**config.mk**
```make
export PLATFORM = ihp-sg13g2
export DESIGN_NAME = write_back_stage
export DESIGN_NICKNAME = d
export VERILOG_FILES = /design/src/rtl/write_back_stage.sv
export SDC_FILE = /design/constraint.sdc
export NUM_CORES = 1
export LEC_CHECK = 0
export BUFFER_PORTS_ARGS = -buffer_cell sg13g2_buf_4
export CORE_UTILIZATION = 45
export DETAILED_ROUTE_END_ITERATION = 8
export GPL_TIMING_DRIVEN = 0
export PLACE_DENSITY = 0.69
export SLEW_MARGIN = 20
export SYNTH_ARGS = -nofsm -noshare
export SYNTH_HDL_FRONTEND = slang
export SYNTH_SLANG_ARGS = --single-unit
```
**constraint.sdc**
```tcl
create_clock -name clock -period 1.15 [get_ports clock]
set_input_delay 0 -clock clock [delete_from_list [all_inputs] [get_ports clock]]
set_output_delay 0 -clock clock [all_outputs]
set_load 0.05 [all_outputs]
```
**src/rtl/write_back_stage.sv**
```systemverilog
// Writeback end of the register-file interface: a two-entry in-order queue of
// completed results (ALU now, loads later) that drives the register-file write port.
module write_back_stage #(
    parameter int          DEPTH    = 2,
    parameter logic [4:0]  ZERO_REG = 5'd31
) (
    input  logic        clock,
    input  logic        resetN,
    input  logic        exValid,
    output logic        exReady,
    input  logic [4:0]  exDest,
    input  logic [31:0] exData,
    input  logic        exIsLoad,
    input  logic        memValid,
    input  logic [31:0] memData,
    input  logic [4:0]  reg1,
    input  logic [4:0]  reg2,
    output logic        stall,
    output logic        regWrite,
    output logic [4:0]  writeRegister,
    output logic [31:0] writeData,
    output logic        memError
);

    localparam logic [1:0] FULL_COUNT = 2'(DEPTH);

    logic [4:0]  dest_q [2];
    logic [4:0]  dest_d [2];
    logic [31:0] data_q [2];
    logic [31:0] data_d [2];
    logic [1:0]  valid_q, valid_d;
    logic [1:0]  isLoad_q, isLoad_d;
    logic [1:0]  filled_q, filled_d;
    logic        head_q, head_d;
    logic        tail_q, tail_d;
    logic [1:0]  count_q, count_d;
    logic        regWrite_q, regWrite_d;
    logic [4:0]  writeRegister_q, writeRegister_d;
    logic [31:0] writeData_q, writeData_d;
    logic        memError_q, memError_d;

    logic        pushEn;
    logic        popEn;
    logic        fillHit;
    logic        fillIdx;
    logic        stall1;
    logic        stall2;

    assign exReady       = (count_q < FULL_COUNT);
    assign regWrite      = regWrite_q;
    assign writeRegister = writeRegister_q;
    assign writeData     = writeData_q;
    assign memError      = memError_q;

    // A source register stalls if any queued write or the write being strobed targets it.
    always_comb begin
        stall1 = 1'b0;
        stall2 = 1'b0;
        if (reg1 != ZERO_REG) begin
            stall1 = (valid_q[0] && dest_q[0] == reg1) ||
                     (valid_q[1] && dest_q[1] == reg1) ||
                     (regWrite_q && writeRegister_q == reg1);
        end
        if (reg2 != ZERO_REG) begin
            stall2 = (valid_q[0] && dest_q[0] == reg2) ||
                     (valid_q[1] && dest_q[1] == reg2) ||
                     (regWrite_q && writeRegister_q == reg2);
        end
        stall = stall1 || stall2;
    end

    // Push, fill and retire all look at the queue as it stood at the start of the cycle.
    always_comb begin
        dest_d          = dest_q;
        data_d          = data_q;
        valid_d         = valid_q;
        isLoad_d        = isLoad_q;
        filled_d        = filled_q;
        head_d          = head_q;
        tail_d          = tail_q;
        regWrite_d      = 1'b0;
        writeRegister_d = writeRegister_q;
        writeData_d     = writeData_q;
        memError_d      = memError_q;

        pushEn = exValid && exReady;
        popEn  = valid_q[head_q] && filled_q[head_q];

        fillHit = 1'b0;
        fillIdx = head_q;
        if (valid_q[head_q] && isLoad_q[head_q] && !filled_q[head_q]) begin
            fillHit = 1'b1;
            fillIdx = head_q;
        end else if (valid_q[~head_q] && isLoad_q[~head_q] && !filled_q[~head_q]) begin
            fillHit = 1'b1;
            fillIdx = ~head_q;
        end

        if (memValid) begin
            if (fillHit) begin
                data_d[fillIdx]   = memData;
                filled_d[fillIdx] = 1'b1;
            end else begin
                memError_d = 1'b1;
            end
        end

        if (popEn) begin
            valid_d[head_q] = 1'b0;
            head_d          = ~head_q;
            regWrite_d      = (dest_q[head_q] != ZERO_REG);
            writeRegister_d = dest_q[head_q];
            writeData_d     = data_q[head_q];
        end

        if (pushEn) begin
            valid_d[tail_q]  = 1'b1;
            dest_d[tail_q]   = exDest;
            data_d[tail_q]   = exIsLoad ? 32'd0 : exData;
            isLoad_d[tail_q] = exIsLoad;
            filled_d[tail_q] = !exIsLoad;
            tail_d           = ~tail_q;
        end

        count_d = count_q + {1'b0, pushEn} - {1'b0, popEn};
    end

    always_ff @(posedge clock) begin
        if (!resetN) begin
            dest_q          <= '{default: 5'd0};
            data_q          <= '{default: 32'd0};
            valid_q         <= 2'b00;
            isLoad_q        <= 2'b00;
            filled_q        <= 2'b00;
            head_q          <= 1'b0;
            tail_q          <= 1'b0;
            count_q         <= 2'd0;
            regWrite_q      <= 1'b0;
            writeRegister_q <= 5'd0;
            writeData_q     <= 32'd0;
            memError_q      <= 1'b0;
        end else begin
            dest_q          <= dest_d;
            data_q          <= data_d;
            valid_q         <= valid_d;
            isLoad_q        <= isLoad_d;
            filled_q        <= filled_d;
            head_q          <= head_d;
            tail_q          <= tail_d;
            count_q         <= count_d;
            regWrite_q      <= regWrite_d;
            writeRegister_q <= writeRegister_d;
            writeData_q     <= writeData_d;
            memError_q      <= memError_d;
        end
    end

endmodule

```
==> results.toml, run 1 <==
[status]
failed_checks = "max-fanout violations, negative setup slack"
run_status = "complete, but fails checks"

[setup_path]
timing.critical_path.fanout_max = 8
worst-path-buf-inv = 5
cp-start-kind = "flop"
cp_slowest_cell = "sg13g2_dfrbpq_2"
cp_common_cell = "sg13g2_buf_16"
worst_ep_arrival_time_ns = 1.51
crit_chain = "nand3b_1 > buf_1 > or2_1 > a21oi_2 > buf_8 > buf_16 > buf_16 > buf_16 > nand2b_1 > a21oi_2"
setup.worst_path.class = "flop to flop"
timing.critical_path.max_delay_family = "buffers and inverters"
crit_required_ns = 1.38
endpoint_kind_of_the_worst_setup_timing_path = "flop"
cp_slowest_stage_delay_ns = 0.18

[timing]
worst_slew_margin_rel_pct = 89.2
finalHoldViolCount = 0
worst_slack_ns = -0.126
grt_setup_unrepaired = "true"
finClkSkew_ns = 0.00696
worstMarginPinSlew_ns = 0.270
fmaxAchievable_mhz = 784
timing_max_transition_violations_final = 0
setup_viol_count_final = 73
worst_hold_slack_ns = 0.0597
pins_over_their_fanout_limit = 1
period_share_pct = 111
post-route-min-period_ns = 1.28

[global_route]
globalRoute.totalOverflow = 0
first_pass_grt_wire_length_um = 54800
gr-usage-metal2_pct = 29.9
use_metal3_pct = 17.4
track_usage_pct = 11.8
grt_pass1_vias = 7526
grt_busiest_layer = "Metal2"
initial_antenna_violation_count = 0
grt_start_max_net_pins = 17
grt_use_metal4_pct = 1.19

[yosys]
syn-cell-area_mm2 = 0.0128
ys_dominant_reg_cell = "sg13g2_dfrbpq_1"
ys_seq_area_share_pct = 46.9
synth_common_cells = "sg13g2_dfrbpq_1, sg13g2_a21oi_1, sg13g2_inv_1, sg13g2_mux2_1, sg13g2_nor2b_1"
synth-seq-cells = 123
ys_warn_count = 1
synth_largest_area_cell = "sg13g2_dfrbpq_1"
most_area_consuming_cells_after_synthesis = "sg13g2_dfrbpq_1, sg13g2_mux2_1, sg13g2_a21oi_1, sg13g2_nor2b_1, sg13g2_a221oi_1"
syn_inst = 787
postSynthAreaPerCell_um2 = 16.3
synth_cell_types = 30
post-synth-top-count-cell = "sg13g2_dfrbpq_1"
post-synth-top-area-fraction_pct = 46.9

[floorplan]
tapcell.inserted = 0
core_area_mm2 = 0.0280
die_area_mm2 = 0.0416
initial_utilization_pct = 45.8
die_w_um = 204
rows = 44
dieHeight_um = 204
io_pins = 125

[drt]
routed-via-count = 7181
drt_drc_violations_left = 0
routed_wirelength_um = 37000
antenna_violating_nets_post_route = 0
vias_per_inst = 5.64
routed-wl-metal4_um = 2360
starting_drt_drc_count = 424
detail_route.wirelength.metal2_um = 19200
dr_wl_metal3_um = 15400
detail_route.wl_per_cell_um = 29.1
first_pass_iters = 4

[cells_and_area]
seq_area_mm2 = 0.00606
multi_input_area_mm2 = 0.00620
n_diodes = 0
postLayoutCoreUtil_pct = 74.6
synthToLayoutAreaGrowth_pct = 62.8
filler_cell_count = 1129
finish.instance_area_mm2 = 0.0209
layout_cell_share_with_drive_strength_beyond_1_pct = 30.3
layout.nets = 1354

[cts]
clock_tree.htree_level_count = 5
cts_root_buffer = "sg13g2_buf_8"
worst_skew_pair.late_latency_ns = 0.37
clk_pin_slew_ns = 0.02
clock_sinks = 123
max-clock-path-buffers = 3
tritoncts.num_buffers = 49
cts_tree = "built"

[placement]
placed_cell_area_mm2 = 0.0159
port-buffer-count = 122
hpwl_um = 25400
gp_congestion = 0.502

[pwr]
ir_worst_vdd_mv = 27.1
power.density_cell_area_mw_per_mm2 = 713
p_leak_nw = 673

[flow_run]
cap_violations = 0

[hold_path]
hold_path.class = "input port to flop"
==> layer usage <==
metal | vias up | part of all wire, %
Metal1 | 3598 | -
Metal4 | 4 | 6.4
Metal5 | - | 0.032
Metal3 | 252 | 42
Metal2 | 3327 | 52
==> layout by cell type, fill, tap and decap left out, types with 3 or more instances in the layout <==
| cell | Yosys | layout |
|---|---|---|
| sg13g2_xor2_1 | 23 | 23 |
| sg13g2_nor2_1 | 43 | 40 |
| sg13g2_and2_1 | 10 | 9 |
| sg13g2_dfrbpq_2 | 0 | 21 |
| sg13g2_tiehi | 1 | 123 |
| sg13g2_nor2b_1 | 67 | 67 |
| sg13g2_o21ai_1 | 33 | 33 |
| sg13g2_nand2_1 | 53 | 26 |
| sg13g2_buf_2 | 11 | 31 |
| sg13g2_nand2b_1 | 33 | 30 |
| sg13g2_a21oi_1 | 80 | 32 |
| sg13g2_nor2_2 | 0 | 3 |
| sg13g2_nand3_1 | 8 | 8 |
| sg13g2_a221oi_1 | 37 | 37 |
| sg13g2_buf_16 | 0 | 40 |
| sg13g2_buf_4 | 6 | 129 |
| sg13g2_mux2_1 | 71 | 71 |
| sg13g2_dfrbpq_1 | 123 | 102 |
| sg13g2_nor3_2 | 0 | 8 |
| sg13g2_a21oi_2 | 1 | 49 |
| sg13g2_inv_1 | 71 | 76 |
| sg13g2_buf_1 | 36 | 85 |
| sg13g2_xnor2_1 | 10 | 10 |
| sg13g2_dlygate4sd3_1 | 0 | 73 |
| sg13g2_buf_8 | 12 | 66 |
| sg13g2_nor4_2 | 0 | 6 |
| sg13g2_nand2b_2 | 0 | 3 |
| sg13g2_nand2_2 | 0 | 27 |
| sg13g2_nor3_1 | 36 | 28 |
| sg13g2_nand3b_1 | 3 | 3 |
==> where the power goes <==
group | switching [mW] | internal (mW) | total (mW)
logic | 1.19 | 1.44 | 2.63
registers | 0.153 | 6.29 | 6.44
clock network | 1.70 | 4.13 | 5.83
total | 3.04 | 11.9 | 14.9
==> layout make-up <==
type	count	share of cell area [%]
multi-input combinational	527	29.7
sequential	123	29.0
timing repair buffer	313	23.1
clock buffer	49	7.19
buffer	62	4.82
tie	123	4.27
inverter	71	1.85
clock inverter	5	0.130
==> per-stage QoR <==
step / total power, mW / TNS [ns] / cells / setup slack (ns)
CTS: 14.6 / -3.95 / 1256 / -0.121
finish: 14.9 / -5.63 / 1273 / -0.126
floorplan: 7.63 / 0 / 909 / 0.139
global placement: 8.18 / -2.85 / 1031 / -0.110
global route: 15.3 / -11.11 / 1273 / -0.191
detailed placement: 8.30 / -34.32 / 1088 / -0.520
==> kinds of logic (layout without fill, tap and decap cells) <==
kind of cell,Yosys count,count (layout),share of synthesized area (%)
xor gates and xnor gates,33,33,3.73
DFF,123,123,46.9
AOI/OAI and AO/OA,153,153,12.4
buffers and inverters,136,500,8.70
and+or+nand+nor,270,270,18.1
other,1,123,0.0565
muxes,71,71,10.0
==> registers in the layout (all words and copies together) (netlist names), 2 cells and up <==
| register | count |
|---|---|
| data_q | 64 |
| writeData | 32 |
| dest_q | 10 |
| writeRegister | 5 |
| count_q | 2 |
| filled_q | 2 |
| isLoad_q | 2 |
| valid_q | 2 |
==> what timing repair did <==
item,CTS,global route
cloned,0,0
pin swaps,40,62
resized for setup,181,101
endpoints found under the hold margin,77,0
hold buffers,73,0
setup endpoints to repair,114,115
setup buffers,43,24
==> final timing paths <==
kind / startpoint / endpoint / slack (ns) / depth (start not counted)
max reg2reg: filled_q[1] / data_q[47] / -0.13 / 10
max: filled_q[1] / data_q[47] / -0.13 / 10
min reg2reg: data_q[44] / data_q[44] / 0.29 / 2
min: exIsLoad / data_q[19] / 0.06 / 4
==> worst min-delay path, stage by stage <==
cell            delay (ns)
sg13g2_buf_1          0.19
sg13g2_nor2b_1        0.09
sg13g2_o21ai_1        0.08
sg13g2_a21oi_1        0.03
Power figures use the tool's default switching activity.
==> run 2: changes to the inputs <==
--- a/config.mk
+++ b/config.mk
@@ -5,11 +5,12 @@
 export SDC_FILE = /design/constraint.sdc
 export NUM_CORES = 1
 export LEC_CHECK = 0
+export ABC_AREA = 1
 export BUFFER_PORTS_ARGS = -buffer_cell sg13g2_buf_4
 export CORE_UTILIZATION = 45
 export DETAILED_ROUTE_END_ITERATION = 8
 export GPL_TIMING_DRIVEN = 0
-export PLACE_DENSITY = 0.69
+export PLACE_DENSITY = 0.68
 export SLEW_MARGIN = 20
 export SYNTH_ARGS = -nofsm -noshare
 export SYNTH_HDL_FRONTEND = slang
==> results.toml, run 2 <==
[status]
run_status = "complete, but fails checks"
failed_checks = "max-fanout violations, negative setup slack"

[drt]
starting_drt_drc_count = 505
routed-via-count = 8157
vias_per_inst = 5.76
drt_drc_violations_left = 0
antenna_violating_nets_post_route = 0
detail_route.wl_per_cell_um = 27.2
routed_wirelength_um = 38500
first_pass_iters = 5

[floorplan]
dieHeight_um = 206
core_area_mm2 = 0.0283
die_area_mm2 = 0.0423
initial_utilization_pct = 46.3
tapcell.inserted = 0
io_pins = 125
rows = 44
die_w_um = 206

[timing]
worst_slack_ns = -0.328
finClkSkew_ns = 0.00430
setup_viol_count_final = 94
worst_slew_margin_rel_pct = 88.5
fmaxAchievable_mhz = 677
worst_hold_slack_ns = 0.107
pins_over_their_fanout_limit = 1
worstMarginPinSlew_ns = 0.287
grt_setup_unrepaired = "true"
timing_max_transition_violations_final = 0
period_share_pct = 129
post-route-min-period_ns = 1.48
finalHoldViolCount = 0

[cells_and_area]
register_with_the_most_flip_flops = "data_q"
finish.instance_area_mm2 = 0.0213
postLayoutCoreUtil_pct = 75.2
seq_area_mm2 = 0.00604
synthToLayoutAreaGrowth_pct = 62.4
final_common_cell = "sg13g2_buf_4"
multi_input_area_mm2 = 0.00651
n_diodes = 0
layout.nets = 1496
layout_cell_share_with_drive_strength_beyond_1_pct = 30.7
largest_register_ff_count = 64
final_cell_mix = "sg13g2_buf_4, sg13g2_tiehi, sg13g2_a21oi_1"
filler_cell_count = 1220

[global_route]
first_pass_grt_wire_length_um = 56500
initial_antenna_violation_count = 0
grt_pass1_vias = 8095
grt_start_max_net_pins = 17
track_usage_pct = 11.8
globalRoute.totalOverflow = 0

[yosys]
syn_inst = 946
most_area_consuming_cells_after_synthesis = "sg13g2_dfrbpq_1, sg13g2_a21oi_1, sg13g2_nor2_1, sg13g2_nand2_1, sg13g2_nand3_1"
synth-seq-cells = 123
postSynthAreaPerCell_um2 = 13.9
ys_dominant_reg_cell = "sg13g2_dfrbpq_1"
post-synth-top-area-fraction_pct = 45.9
ys_seq_area_share_pct = 45.9
synth_common_cells = "sg13g2_a21oi_1, sg13g2_dfrbpq_1, sg13g2_nor2_1, sg13g2_nand2_1, sg13g2_nand3_1"
syn-cell-area_mm2 = 0.0131
synth_largest_area_cell = "sg13g2_dfrbpq_1"
post-synth-top-count-cell = "sg13g2_a21oi_1"
ys_warn_count = 1
synth_cell_types = 27

[placement]
gp_congestion = 0.498
hpwl_um = 27700
placed_cell_area_mm2 = 0.0164
pre_cts_ws_ns = -0.996
port-buffer-count = 121

[cts]
max-clock-path-buffers = 3
cts_tree = "built"
tritoncts.num_buffers = 49
clk_pin_slew_ns = 0.03
clock_tree.htree_level_count = 5
cts_root_buffer = "sg13g2_buf_8"
worst_skew_pair.late_latency_ns = 0.37
clock_sinks = 123

[setup_path]
setup.worst_path.class = "flop to flop"
worst_ep_arrival_time_ns = 1.73
endpoint_kind_of_the_worst_setup_timing_path = "flop"
timing.critical_path.fanout_max = 8
cp-start-kind = "flop"
crit_required_ns = 1.40

[pwr]
design_power_total_mw = 14.7
ir_worst_vdd_mv = 15.9
power.density_cell_area_mw_per_mm2 = 688
p_leak_nw = 656

[flow_run]
cap_violations = 0

[hold_path]
hold_path.class = "input port to flop"
## run 2: path summary, 6_finish.rpt
kind | startpoint | to | slack [ns] | cells after the start
min reg2reg | data_q[58] | data_q[58] | 0.30 | 2
max | head_q | data_q[39] | -0.33 | 17
min | exIsLoad | data_q[18] | 0.11 | 6
max reg2reg | head_q | data_q[39] | -0.33 | 17
## run 2: power breakdown
part | internal, mW | switching [mW] | total, mW
Sequential | 6.21 | 0.145 | 6.36
Clock | 4.13 | 1.69 | 5.82
Combinational | 1.22 | 1.27 | 2.49
Total | 11.6 | 3.11 | 14.7
## run 2: layout make-up
class,instances,area share [%]
Inverter,75,2.21
Sequential cell,123,28.3
Multi-Input combinational cell,671,30.5
Clock buffer,49,7.06
Clock inverter,5,0.128
Timing Repair Buffer,297,22.3
Buffer,72,5.24
Tie cell,123,4.19
## run 2: metrics by stage
stage | TNS, ns | std cells
5_1_grt | -26.34 | 1415
6_report | -18.65 | 1415
4_1_cts | -14.72 | 1399
2_1_floorplan | -0.471 | 1068
3_5_place_dp | -76.67 | 1261
3_3_place_gp | -20.54 | 1189
## run 2: kinds of logic after synthesis
family          synth area share (%)
flops                           45.9
simple gates                    28.2
other cells                   0.0553
buf+inv                         8.60
xor+xnor                        1.11
compound gates                  16.1
## run 2: metal layers
layer | vias to the layer above | GRT usage (%) | wire length (µm)
Metal3 | 320 | 18.6 | 16600
Metal2 | 3758 | 29.0 | 19700
Metal4 | 11 | 0.514 | 2200
Metal5 | - | 0 | 91
Metal1 | 4068 | - | -
## run 2: repair_timing
item,CTS,global route
setup buffers,14,22
hold buffers,73,0
hold endpoints to repair,84,0
pin swaps,18,33
endpoints found under the setup margin,120,120
gates resized for setup,182,150
## run 2: worst max-delay path: stages (launching register included)
cell	delay, ns
sg13g2_dfrbpq_2	0.20
sg13g2_buf_16	0.09
sg13g2_nor2_1	0.10
sg13g2_nand3_1	0.11
sg13g2_nand2_2	0.08
sg13g2_inv_1	0.07
sg13g2_nand2_2	0.05
sg13g2_nand2_2	0.07
sg13g2_inv_2	0.06
sg13g2_nand2_2	0.06
sg13g2_nand2_2	0.05
sg13g2_buf_8	0.09
sg13g2_buf_16	0.08
sg13g2_buf_16	0.07
sg13g2_buf_16	0.07
sg13g2_nand2_2	0.04
sg13g2_nand2_2	0.03
sg13g2_nor2_2	0.04
==> run 3: changes to the inputs <==
--- a/config.mk
+++ b/config.mk
@@ -11,6 +11,7 @@
 export DETAILED_ROUTE_END_ITERATION = 8
 export GPL_TIMING_DRIVEN = 0
 export PLACE_DENSITY = 0.68
+export RECOVER_POWER = 50
 export SLEW_MARGIN = 20
 export SYNTH_ARGS = -nofsm -noshare
 export SYNTH_HDL_FRONTEND = slang
==> results.toml, run 3 (synthesis results as in run 2) <==
[timing]
tns_ns = -18.60
finalHoldViolCount = 0
period_share_pct = 128
worstMarginPinSlew_ns = 0.285
worst_hold_slack_ns = 0.103
grt_setup_unrepaired = "true"
post-route-min-period_ns = 1.48
worst_slack_ns = -0.325
worst_slew_margin_rel_pct = 88.6
setup_viol_count_final = 94
fmaxAchievable_mhz = 678
timing_max_transition_violations_final = 0
finClkSkew_ns = 0.00448
pins_over_their_fanout_limit = 1

[cells_and_area]
n_diodes = 0
filler_cell_count = 1235
postLayoutCoreUtil_pct = 74.5
final_cells = 1415
synthToLayoutAreaGrowth_pct = 60.8
register_with_the_most_flip_flops = "data_q"
layout_cell_share_with_drive_strength_beyond_1_pct = 28.7
finish.instance_area_mm2 = 0.0211
largest_register_ff_count = 64
layout.nets = 1496
final_cell_mix = "sg13g2_tiehi, sg13g2_a21oi_1, sg13g2_dfrbpq_1"
final_common_cell = "sg13g2_tiehi"

[setup_path]
crit_required_ns = 1.40
startpoint = "head_q"
timing.critical_path.fanout_max = 8
critical_path_sink = "data_q[39]"
setup_slack_of_the_most_critical_reg_to_reg_path_ns = -0.33
endpoint_kind_of_the_worst_setup_timing_path = "flop"
worst_ep_arrival_time_ns = 1.73
setup.worst_path.class = "flop to flop"
worst_r2r_dst = "data_q[39]"
ff2ff_path_depth = 17
cp-start-kind = "flop"
worstReg2RegStart = "head_q"

[drt]
drt_drc_violations_left = 0
routed_wirelength_um = 38600
first_pass_iters = 5
starting_drt_drc_count = 481
antenna_violating_nets_post_route = 0
detail_route.wl_per_cell_um = 27.3
routed-via-count = 8173
vias_per_inst = 5.78

[global_route]
track_usage_pct = 11.8
globalRoute.totalOverflow = 0
grt_start_max_net_pins = 17
first_pass_grt_wire_length_um = 56500
grt_pass1_vias = 8095
initial_antenna_violation_count = 0

[placement]
dp.cells = 1261
gp_congestion = 0.498
placed_cell_area_mm2 = 0.0164
port-buffer-count = 121
hpwl_um = 27700

[floorplan]
core_area_mm2 = 0.0283
io_pins = 125
initial_utilization_pct = 46.3
die_w_um = 206
rows = 44
dieHeight_um = 206
die_area_mm2 = 0.0423
tapcell.inserted = 0

[cts]
clock_tree.htree_level_count = 5
clk_pin_slew_ns = 0.03
max-clock-path-buffers = 3
tritoncts.num_buffers = 49
clock_sinks = 123
worst_skew_pair.late_latency_ns = 0.37
cts_root_buffer = "sg13g2_buf_8"
cts_tree = "built"

[hold_path]
hold_path.class = "input port to flop"

[flow_run]
cap_violations = 0

[pwr]
p_leak_nw = 661
ir_worst_vdd_mv = 15.9
power.density_cell_area_mw_per_mm2 = 693

[status]
run_status = "complete, but fails checks"
failed_checks = "max-fanout violations, negative setup slack"
## run 3: changes by cell type in the layout (fill, tap and decap cells not counted)
cell          previous run  this run
sg13g2_buf_1            72       100
sg13g2_buf_4           131       103
## run 3: where the power goes
part / switching [mW] / internal, mW
sequential: 0.142 / 6.21
clock: 1.69 / 4.13
combinational: 1.27 / 1.19
## run 3: cell type report
| cell class | instances | area, µm² | area share [%] |
|---|---|---|---|
| buffer | 72 | 1120 | 5.29 |
| clock buffer | 49 | 1500 | 7.13 |
| clock inverter | 5 | 27.2 | 0.129 |
| inverter | 75 | 470 | 2.23 |
| multi-input combinational | 671 | 6510 | 30.8 |
| sequential | 123 | 6040 | 28.6 |
| tie | 123 | 893 | 4.23 |
| timing repair buffer | 297 | 4550 | 21.6 |
## run 3: worst max-delay path: stages, from the launching register on
cell and delay, ns:
sg13g2_dfrbpq_2 0.20, sg13g2_buf_16 0.09, sg13g2_nor2_1 0.10, sg13g2_nand3_1 0.10
sg13g2_nand2_2 0.08, sg13g2_inv_1 0.07, sg13g2_nand2_2 0.05, sg13g2_nand2_2 0.07
sg13g2_inv_2 0.05, sg13g2_nand2_2 0.06, sg13g2_nand2_2 0.05, sg13g2_buf_8 0.09
sg13g2_buf_16 0.08, sg13g2_buf_16 0.07, sg13g2_buf_16 0.07, sg13g2_nand2_2 0.04
sg13g2_nand2_2 0.03, sg13g2_nor2_2 0.04
## run 3: per-stage QoR
step / setup WS, ns / power, mW
after global routing: -0.403 / 15.1
after CTS: -0.247 / 14.4
after floorplan: -0.0218 / 7.38
after global placement: -0.225 / 7.97
after detailed placement: -0.996 / 8.08
final: -0.325 / 14.6
## run 3: worst min-delay path by stage
| stage | slack, ns | startpoint | to | cells past startpoint |
|---|---|---|---|---|
| 3_3_place_gp | 0.19 | exDest[4] | dest_q[4] | 3 |
| 6_report | 0.10 | exIsLoad | data_q[18] | 6 |
| 2_1_floorplan | 0.11 | exDest[0] | dest_q[0] | 2 |
| 4_1_cts | 0.09 | exIsLoad | data_q[44] | 8 |
| 3_5_place_dp | 0.19 | exDest[3] | dest_q[8] | 3 |
| 5_1_grt | 0.10 | exIsLoad | data_q[18] | 6 |
## run 3: what timing repair did
item,in CTS,in global routing
pin swaps,18,33
setup endpoints to repair,120,120
hold buffers,73,0
setup buffers,14,22
gates resized for setup,182,150
endpoints found under the hold margin,84,0
## run 3: routing by layer
| layer | routed length, µm | track usage, % | share of wire (%) | up-vias |
|---|---|---|---|---|
| Metal2 | 19700 | 29.0 | 51 | 3759 |
| Metal1 | - | - | - | 4073 |
| Metal4 | 2220 | 0.514 | 5.7 | 10 |
| Metal3 | 16600 | 18.6 | 43 | 331 |
| Metal5 | 111 | 0 | 0.29 | - |
